<file path="config.mk">
export PLATFORM = ihp-sg13g2
export DESIGN_NAME = mem_arbiter
export DESIGN_NICKNAME = d
export VERILOG_FILES = /design/src/rtl/mem_arbiter_pkg.sv /design/src/rtl/arb_out_counter.sv /design/src/rtl/mem_arbiter.sv
export SDC_FILE = /design/constraint.sdc
export NUM_CORES = 1
export LEC_CHECK = 0
export ABC_CLOCK_PERIOD_IN_PS = 3900
export BUFFER_PORTS_ARGS = -buffer_cell sg13g2_buf_4
export CAP_MARGIN = 20
export CORE_MARGIN = 30
export CORE_UTILIZATION = 32
export CTS_BUF_LIST = sg13g2_buf_8 sg13g2_buf_16
export DETAILED_ROUTE_END_ITERATION = 8
export GPL_TIMING_DRIVEN = 0
export PLACE_DENSITY = 0.88
export SYNTH_ARGS = -nofsm -noshare
export SYNTH_HDL_FRONTEND = slang
export SYNTH_HIERARCHICAL = 1
export SYNTH_SLANG_ARGS = --single-unit
</file>
<file path="constraint.sdc">
create_clock -name i_clk -period 3.9 [get_ports i_clk]
set_clock_uncertainty 0.15 [all_clocks]
set_input_delay 0.78 -clock i_clk [delete_from_list [all_inputs] [get_ports i_clk]]
set_output_delay 0.78 -clock i_clk [all_outputs]
set_load 0.02 [all_outputs]
</file>
<file path="src/rtl/mem_arbiter_pkg.sv">
// rtl/mem_arbiter_pkg.sv - shared constants for the two-port memory arbiter
package mem_arbiter_pkg;

    localparam logic [1:0] ST_IDLE = 2'b00;
    localparam logic [1:0] ST_OWN0 = 2'b01;
    localparam logic [1:0] ST_OWN1 = 2'b10;

    localparam int DEFAULT_MAX_OUT = 4;
    localparam int NUM_PORTS       = 2;

endpackage

</file>
<file path="src/rtl/arb_out_counter.sv">
// rtl/arb_out_counter.sv - outstanding-read counter with full and zero-next flags
module arb_out_counter #(
    parameter int MAX_OUT = 4
) (
    input  logic       i_clk,
    input  logic       i_rst,
    input  logic       i_inc,
    input  logic       i_dec,
    output logic [2:0] o_count,
    output logic       o_full,
    output logic       o_zero_next
);

    logic [2:0] count_next;

    // Issue and return in the same cycle cancel out.
    always_comb begin
        count_next = o_count;
        if (i_inc && !i_dec) begin
            count_next = o_count + 3'd1;
        end else if (!i_inc && i_dec) begin
            count_next = o_count - 3'd1;
        end
    end

    assign o_full      = (o_count == 3'(MAX_OUT));
    assign o_zero_next = (count_next == 3'd0);

    always_ff @(posedge i_clk) begin
        if (i_rst) begin
            o_count <= 3'd0;
        end else begin
            o_count <= count_next;
        end
    end

endmodule

</file>
<file path="src/rtl/mem_arbiter.sv">
// rtl/mem_arbiter.sv - two-port (icache/dcache) arbiter onto one backing memory
module mem_arbiter
    import mem_arbiter_pkg::*;
#(
    parameter int MAX_OUT = DEFAULT_MAX_OUT
) (
    input  logic        i_clk,
    input  logic        i_rst,
    input  logic [31:0] i_c0_mem_addr,
    input  logic        i_c0_mem_ren,
    input  logic        i_c0_mem_wen,
    input  logic [31:0] i_c0_mem_wdata,
    output logic        o_c0_mem_ready,
    output logic [31:0] o_c0_mem_rdata,
    output logic        o_c0_mem_valid,
    input  logic [31:0] i_c1_mem_addr,
    input  logic        i_c1_mem_ren,
    input  logic        i_c1_mem_wen,
    input  logic [31:0] i_c1_mem_wdata,
    output logic        o_c1_mem_ready,
    output logic [31:0] o_c1_mem_rdata,
    output logic        o_c1_mem_valid,
    output logic [31:0] o_mem_addr,
    output logic        o_mem_ren,
    output logic        o_mem_wen,
    output logic [31:0] o_mem_wdata,
    input  logic        i_mem_ready,
    input  logic [31:0] i_mem_rdata,
    input  logic        i_mem_valid,
    output logic        o_err
);

    logic [1:0]           state, state_next;
    logic                 last_grant, last_grant_next;
    logic [NUM_PORTS-1:0] req;
    logic                 own0, own1;
    logic                 sel_ren, sel_wen;
    logic [2:0]           out_count;
    logic                 full, zero_next;
    logic                 issue, ret, spurious;

    assign req  = {i_c1_mem_ren | i_c1_mem_wen, i_c0_mem_ren | i_c0_mem_wen};
    assign own0 = (state == ST_OWN0);
    assign own1 = (state == ST_OWN1);

    always_comb begin
        sel_ren     = 1'b0;
        sel_wen     = 1'b0;
        o_mem_addr  = 32'd0;
        o_mem_wdata = 32'd0;
        if (own0) begin
            sel_ren     = i_c0_mem_ren;
            sel_wen     = i_c0_mem_wen;
            o_mem_addr  = i_c0_mem_addr;
            o_mem_wdata = i_c0_mem_wdata;
        end else if (own1) begin
            sel_ren     = i_c1_mem_ren;
            sel_wen     = i_c1_mem_wen;
            o_mem_addr  = i_c1_mem_addr;
            o_mem_wdata = i_c1_mem_wdata;
        end
    end

    // A simultaneous ren+wen is treated as a write; reads stall while saturated.
    assign o_mem_wen = sel_wen;
    assign o_mem_ren = sel_ren & ~sel_wen & ~full;

    assign o_c0_mem_ready = own0 & i_mem_ready & ~full;
    assign o_c1_mem_ready = own1 & i_mem_ready & ~full;

    assign issue    = o_mem_ren & i_mem_ready;
    assign ret      = i_mem_valid & (out_count != 3'd0);
    assign spurious = i_mem_valid & (out_count == 3'd0);

    // Outstanding reads only exist while a port owns the memory, so the
    // current owner is always the port a return belongs to.
    assign o_c0_mem_rdata = i_mem_rdata;
    assign o_c1_mem_rdata = i_mem_rdata;
    assign o_c0_mem_valid = ret & own0;
    assign o_c1_mem_valid = ret & own1;

    arb_out_counter #(
        .MAX_OUT(MAX_OUT)
    ) u_out_counter (
        .i_clk      (i_clk),
        .i_rst      (i_rst),
        .i_inc      (issue),
        .i_dec      (ret),
        .o_count    (out_count),
        .o_full     (full),
        .o_zero_next(zero_next)
    );

    always_comb begin
        state_next      = state;
        last_grant_next = last_grant;
        case (state)
            ST_IDLE: begin
                if (&req) begin
                    state_next = last_grant ? ST_OWN0 : ST_OWN1;
                end else if (req[0]) begin
                    state_next = ST_OWN0;
                end else if (req[1]) begin
                    state_next = ST_OWN1;
                end
            end
            ST_OWN0, ST_OWN1: begin
                // Hold through the drain of outstanding reads before releasing.
                if (!(sel_ren | sel_wen) && zero_next) begin
                    state_next      = ST_IDLE;
                    last_grant_next = own1;
                end
            end
            default: state_next = ST_IDLE;
        endcase
    end

    always_ff @(posedge i_clk) begin
        if (i_rst) begin
            state      <= ST_IDLE;
            last_grant <= 1'b1;
            o_err      <= 1'b0;
        end else begin
            state      <= state_next;
            last_grant <= last_grant_next;
            if (spurious) begin
                o_err <= 1'b1;
            end
        end
    end

endmodule
</file>
==> results of run 1 <==
## metrics by stage
step | hold slack [ps] | cell area, µm²
global placement | 129.5 | 6595
detailed placement | 158.7 | 6704
global route | 180.6 | 6780
CTS | 165.9 | 6780
finish | 174.1 | 6780
floorplan | 146.5 | 2676
## worst min path at each step
stage / from / end / slack [ps] / depth (start not counted)
final: o_err$_SDFFE_PP0P_ / o_err$_SDFFE_PP0P_ / 170 / 2
after detailed placement: o_err$_SDFFE_PP0P_ / o_err$_SDFFE_PP0P_ / 160 / 2
after CTS: o_err$_SDFFE_PP0P_ / o_err$_SDFFE_PP0P_ / 170 / 2
after global placement: o_err$_SDFFE_PP0P_ / o_err$_SDFFE_PP0P_ / 130 / 2
after global routing: o_err$_SDFFE_PP0P_ / o_err$_SDFFE_PP0P_ / 180 / 2
after floorplan: state[1]$_SDFFE_PP0P_ / state[0]$_SDFFE_PP0P_ / 150 / 1
## per-layer routing
layer   share of wire, %  vias to the layer above  routed length, µm
Metal3                40                       66               8398
Metal4               2.3                        0                488
Metal5                 0                        -                  0
Metal1                 -                     1411                  -
Metal2                57                     1263              11900
## sequential cells by signal, summed over array words and instances (netlist names)
| name | count |
|---|---|
| last_grant | 1 |
| o_err | 1 |
| state | 2 |
| u_out_counter/o_count | 3 |
## area by class of cell
type	count	area, µm²	area share [%]
Buffer	79	696.7	10.28
Clock buffer	3	70.76	1.044
Clock inverter	1	5.443	0.08028
Inverter	67	364.7	5.379
Multi-Input combinational cell	117	1221	18.01
Sequential cell	7	342.9	5.058
Tie cell	7	50.80	0.7493
Timing Repair Buffer	285	4028	59.41
## synth_stat cells
library cell  instances
nand2b_1              4
nor2b_1               4
tiehi                 2
nor2_1               12
dfrbpq_1              7
nand3_1               1
nand2_1               1
nor2_2                1
a21oi_1               5
buf_1                66
mux2_1                3
a22oi_1              69
inv_1                67
buf_2                 3
xnor2_1               1
buf_4                 5
nand3b_1              1
xor2_1                1
and2_1                3
nor3_1                3
nor2b_2               4
or2_1                 3
o21ai_1               1
buf_8                 5
## power groups by stage
stage | Combinational (mW) | Sequential, mW | Clock (mW)
3_5_place_dp | 0.547 | 0.144 | 0
4_1_cts | 0.551 | 0.145 | 0.0812
6_report | 0.549 | 0.145 | 0.0807
5_1_grt | 0.588 | 0.147 | 0.0855
3_3_place_gp | 0.525 | 0.143 | 0
2_1_floorplan | 0.259 | 0.142 | 0
## cells by family after synthesis
family,synth area share [%]
XOR/XNOR,1.101
flip-flops,13.00
other,0.5504
buffers and inverters,40.25
AND/OR/NAND/NOR,12.59
AO/OA/AOI/OAI,30.45
multiplexers,2.064
## layout by cell type (no fill, tap or decap), drive strengths merged, types with 3 or more instances in the layout
| cell type | Yosys | routed |
|---|---|---|
| a21oi | 5 | 5 |
| a22oi | 69 | 69 |
| and2 | 3 | 3 |
| buf | 79 | 367 |
| dfrbpq | 7 | 7 |
| inv | 67 | 68 |
| mux2 | 3 | 3 |
| nand2b | 4 | 4 |
| nor2 | 13 | 13 |
| nor2b | 8 | 8 |
| nor3 | 3 | 3 |
| or2 | 3 | 3 |
| tiehi | 2 | 7 |
## worst max-delay path: cells and delay by family, from the launching register on
family	cells	cell delay, ps
AO/OA/AOI/OAI	1	130
AND/OR/NAND/NOR	1	130
buffers and inverters	7	840
flip-flops	1	230
==> impl_metrics.env, run 1 <==
export IMPL_share_seq_of_total_power_pct=18.7
export IMPL_ant_nets=0
export IMPL_clkSlewWorstSetupHoldPaths_ps=20
export IMPL_post_synth_cell_area_avg_um2=9.706
export IMPL_r2r_cells=13
export IMPL_hold_viol=0
export IMPL_start_kind="register"
export IMPL_setup_viol=0
export IMPL_p_per_area_nw_per_um2=114.2
export IMPL_die_y_um=150.8
export IMPL_fin_util_pct=86.42
export IMPL_metal2_usage_pct=31.87
export IMPL_ys_ff_latch=7
export IMPL_cp_end_kind="output pin"
export IMPL_crit_type="register to output pin"
export IMPL_grt_start_max_net_pins=9
export IMPL_worst_slack_ps=1526
export IMPL_yosysTopAreaCell="a22oi_1"
export IMPL_fin_crit_sh_pct=60.88
export IMPL_drive_gt1_share_pct=51.41
export IMPL_cts_sinks=7
export IMPL_grt_pass1_wl_um=26900
export IMPL_total_power_mw=0.7743
export IMPL_cts_buffers=3
export IMPL_switchingPower_mw=0.3028
export IMPL_cts_repair_resized=0
export IMPL_num_vias=2740
export IMPL_clockBufferDepth=2
export IMPL_rows=23
export IMPL_hpwlAfterDp_um=19760
export IMPL_cp_arrival_ps=1440
export IMPL_startpoint="state[1]$_SDFFE_PP0P_"
export IMPL_worstReg2RegStart="state[1]$_SDFFE_PP0P_"
export IMPL_setup_tns_ps=0
export IMPL_nFillCells=310
export IMPL_rsz0062_at_grt="no"
export IMPL_worst_slew_pin_slew_ps=223.0
export IMPL_cp_max_fo=8
export IMPL_drt_initial_drc_count=147
export IMPL_first_pass_iters=4
export IMPL_antenna_found_initial=0
export IMPL_netSwitchingFraction_pct=39.11
export IMPL_grt_pass1_vias=2728
export IMPL_num_antenna_cells=0
export IMPL_h_tree_depth=1
export IMPL_dieArea_um2=22750
export IMPL_hold_class="register to register"
export IMPL_cts_tree="built"
export IMPL_grt_ovfl_total=0
export IMPL_yosys_cell_types_count=24
export IMPL_initial_utilization_pct=33.65
export IMPL_cap_violations=0
export IMPL_slowest_stage="dfrbpq_1"
export IMPL_ctsHoldBuffers=0
export IMPL_gp_congestion=0.6665
export IMPL_clk_latency_ps=120
export IMPL_cp_endpoint="o_mem_addr[15]"
export IMPL_area_growth_pct=156.8
export IMPL_port_buffers=270
export IMPL_outcome="completed"
export IMPL_drv_slew=0
export IMPL_fin_cells=566
export IMPL_synth_area_um2=2640
export IMPL_p_leak_nw=156.1
export IMPL_rrSetupSlack_ps=1760
export IMPL_power_frac_clock_pct=10.4
export IMPL_taps=0
export IMPL_fin_nets=735
export IMPL_cts_root_buf="buf_8"
export IMPL_critPathMaxStageDelay_ps=230
export IMPL_finalWirelength_um=20790
export IMPL_dpl_cell_count=562
export IMPL_drv_fanout=0
export IMPL_relSlewSlack_pct=91.11
export IMPL_fp_dieW_um=150.8
export IMPL_post_route_min_period_ps=2374
export IMPL_p_comb_share_pct=70.9
export IMPL_viasPerCell=4.841
export IMPL_synthCells=272
export IMPL_internal_power_mw=0.4713
export IMPL_r2r_end="last_grant$_SDFFE_PP1P_"
export IMPL_grt_busiest_layer="Metal2"
export IMPL_use_metal4_pct=0
export IMPL_drc=0
export IMPL_wire_per_inst_um=36.72
export IMPL_synth_top_area_share_pct=28.38
export IMPL_io_pins=303
export IMPL_peakVddDrop_mv=2.253
export IMPL_ys_warn_count=4
export IMPL_postCtsSetupBuffers=0
export IMPL_worstPathRequired_ps=2970
export IMPL_dp_slack_ps=1618
export IMPL_clock_fmax_ghz=0.4212
export IMPL_synth_seq_area_share_pct=13.00
export IMPL_synth_area_leaders="a22oi_1, buf_1, inv_1"
export IMPL_globalRouteTotalUtil_pct=11.81
export IMPL_design_core_area_um2=7845
export IMPL_grt_util_metal3_pct=17.08
export IMPL_crit_chain="nor2b_2 > buf_4 > buf_8 > buf_1 > buf_8 > buf_1 > a22oi_1 > inv_1 > buf_4"
(Power assumes the default switching activity.)
==> run 2, diff against run 1 <==
ABC_AREA = 1   (was default)
ABC_CLOCK_PERIOD_IN_PS = 2100   (was 3900)
CORE_UTILIZATION = 29   (was 32)
PLACE_DENSITY = 0.8   (was 0.88)
clock period = 2.1 ns   (was 3.9 ns; I/O delays follow)
==> run 2 against run 1 <==
Flip-flop and latch count stayed put. Highest routed layer unchanged. Worst setup slack got worse by 1400 ps. Largest cell class unchanged. Sequential share of layout area fell by 0.27 points. Hold slack got worse by 4.2 ps. Register-to-register slack worse by 1600 ps. Critical path depth grew 8. Critical path type is now input port to register. Synthesized cell count increased by 29%.
==> impl_metrics.env, run 2 <==
export IMPL_cts_tree="built"
export IMPL_dpl_cell_count=640
export IMPL_setup_viol=0
export IMPL_drc=0
export IMPL_worst_slew_pin_slew_ps=320.1
export IMPL_viasPerCell=4.667
export IMPL_synth_common_cells="inv_1, nand2_1, buf_1"
export IMPL_globalRouteTotalUtil_pct=10.40
export IMPL_first_pass_iters=4
export IMPL_fp_dieW_um=161.1
export IMPL_synth_area_um2=2965
export IMPL_fin_cells=651
export IMPL_synth_top_area_share_pct=19.89
export IMPL_top_register="u_out_counter/o_count"
export IMPL_port_buffers=270
export IMPL_top_regs="u_out_counter/o_count x3, state x2"
export IMPL_wl_metal3_um=9131
export IMPL_synth_ff_type="dfrbpq_1"
export IMPL_clk_latency_ps=120
export IMPL_rows=26
export IMPL_total_power_mw=2.505
export IMPL_p_leak_nw=247.4
export IMPL_antenna_found_initial=0
export IMPL_relSlewSlack_pct=87.23
export IMPL_h_tree_depth=1
export IMPL_largest_register_ffs=3
export IMPL_post_route_min_period_ps=1970
export IMPL_post_synth_cell_area_avg_um2=8.447
export IMPL_metal4WireLength_um=722
export IMPL_worstReg2RegStart="state[1]$_SDFFE_PP0P_"
export IMPL_cts_root_buf="buf_8"
export IMPL_synth_area_leaders="o21ai_1, nand2_1, buf_1"
export IMPL_metal2_length_um=11100
export IMPL_r2r_end="state[1]$_SDFFE_PP0P_"
export IMPL_taps=0
export IMPL_yosysMostFrequentCell="inv_1"
export IMPL_drv_slew=0
export IMPL_gp_congestion=0.6558
export IMPL_fin_util_pct=72.31
export IMPL_yosysTopAreaCell="o21ai_1"
export IMPL_place_area_um2=7022
export IMPL_p_per_area_nw_per_um2=349.7
export IMPL_design_core_area_um2=9907
export IMPL_cp_arrival_ps=1820
export IMPL_initial_utilization_pct=29.93
export IMPL_fin_nets=820
export IMPL_area_growth_pct=141.6
export IMPL_die_y_um=161.1
export IMPL_start_kind="input port"
export IMPL_grt_pass1_vias=3039
export IMPL_ys_warn_count=4
export IMPL_hpwlAfterDp_um=19750
export IMPL_hold_viol=0
export IMPL_num_vias=3038
export IMPL_r2r_cells=16
export IMPL_finalInstanceArea_um2=7163
export IMPL_mostFrequentLayoutCells="buf_4, buf_1, inv_1, nand2_1, o21ai_1"
export IMPL_grt_ovfl_total=0
export IMPL_ctsHoldBuffers=0
export IMPL_finalWirelength_um=20950
export IMPL_hold_class="register to register"
export IMPL_ant_nets=0
export IMPL_rsz0062_at_grt="no"
export IMPL_cp_end_kind="register"
export IMPL_final_common_cell="buf_4"
export IMPL_cap_violations=0
export IMPL_rrSetupSlack_ps=210
export IMPL_grt_start_max_net_pins=9
export IMPL_crit_type="input port to register"
export IMPL_outcome="completed"
export IMPL_worstPathRequired_ps=1950
export IMPL_fin_crit_sh_pct=93.79
export IMPL_drive_gt1_share_pct=45.47
export IMPL_grt_pass1_wl_um=27890
export IMPL_clockBufferDepth=2
export IMPL_cp_max_fo=5
export IMPL_clock_fmax_ghz=0.5077
export IMPL_hold_path_startpoint="o_err$_SDFFE_PP0P_"
export IMPL_synthCells=351
export IMPL_dieArea_um2=25960
export IMPL_synth_seq_area_share_pct=11.57
export IMPL_yosys_cell_types_count=25
export IMPL_hold_depth=2
export IMPL_ys_ff_latch=7
export IMPL_holdPathEnd="o_err$_SDFFE_PP0P_"
export IMPL_clkSlewWorstSetupHoldPaths_ps=20
export IMPL_cts_sinks=7
export IMPL_wire_per_inst_um=32.18
export IMPL_io_pins=303
export IMPL_drt_initial_drc_count=160
export IMPL_drv_fanout=0
export IMPL_cts_buffers=3
export IMPL_peakVddDrop_mv=3.567
export IMPL_num_antenna_cells=0
[run 2: cell count changes after synthesis, sizes merged, moves of 6 or more]
cell	before	now
a22oi	69	1
o21ai	1	65
nand3	1	12
inv	67	78
nor2b	8	2
nand2	1	76
[run 2: per-layer routing]
layer   vias to the layer above  share of wire [%]  track usage, %
Metal3                       76                 44           16.30
Metal4                        0                3.4               0
Metal1                     1591                  -               -
Metal2                     1371                 53           26.42
Metal5                        -                  0               0
[run 2: cells by family after synthesis]
| kind of cell | count (synthesis) | synth area share, % |
|---|---|---|
| DFF | 7 | 11.57 |
| AOI/OAI and AO/OA | 73 | 22.58 |
| other | 2 | 0.4896 |
| buffers and inverters | 156 | 35.13 |
| xor gates and xnor gates | 2 | 0.9792 |
| and+or+nand+nor | 111 | 29.25 |
[run 2: how the worst max path moves through the flow]
stage	from	to	slack [ps]	cells after the start
6_report	i_c0_mem_ren	state[1]$_SDFFE_PP0P_	130	17
3_5_place_dp	i_c0_mem_ren	state[1]$_SDFFE_PP0P_	-120	15
4_1_cts	i_c0_mem_ren	state[1]$_SDFFE_PP0P_	3	15
5_1_grt	i_c0_mem_ren	state[1]$_SDFFE_PP0P_	20	17
2_1_floorplan	i_c1_mem_wen	last_grant$_SDFFE_PP1P_	120	12
3_3_place_gp	i_c0_mem_ren	state[1]$_SDFFE_PP0P_	-50	15
[run 2: layout make-up]
cell class	instances	area, µm²
repair buffers	291	4079
fillers	524	2743
multi-input cells	186	1573
plain buffers	78	606.0
inverters	78	435.5
flip-flops and latches	7	342.9
clock buffers	3	70.76
tie cells	7	50.80
clock inverters	1	5.443
[run 2: report_power, final]
| part | switching (mW) | total (mW) | internal [mW] |
|---|---|---|---|
| Clock | 0.0426 | 0.149 | 0.106 |
| Sequential | 0.0333 | 0.283 | 0.250 |
| Combinational | 1.12 | 2.07 | 0.951 |
| Total | 1.20 | 2.50 | 1.31 |
[run 2: critical path, cell delays in order]
cell	delay, ps
buf_4	60
inv_1	50
nor2_1	90
a21oi_2	60
or2_1	140
nor3_2	150
inv_1	60
nand3_1	70
nand2_1	70
nand2_1	60
nand3_1	110
nor2_1	80
nor2b_2	130
nand2_2	70
nand2_1	40
nand3_1	70
a21oi_1	80
[run 2: metrics by stage]
stage          setup TNS [ps]  hold WS, ps  worst slack, ps
2_1_floorplan               0        154.5            116.8
3_3_place_gp           -87.59        126.9           -46.54
3_5_place_dp           -282.7        167.4           -117.7
4_1_cts                     0        172.0            3.311
5_1_grt                     0        183.1            19.32
6_report                    0        169.9            130.5
[run 2: timing repair]
item,in CTS,in global routing
resized for setup,0,1
endpoints found under the setup margin,0,3
setup buffers,0,7
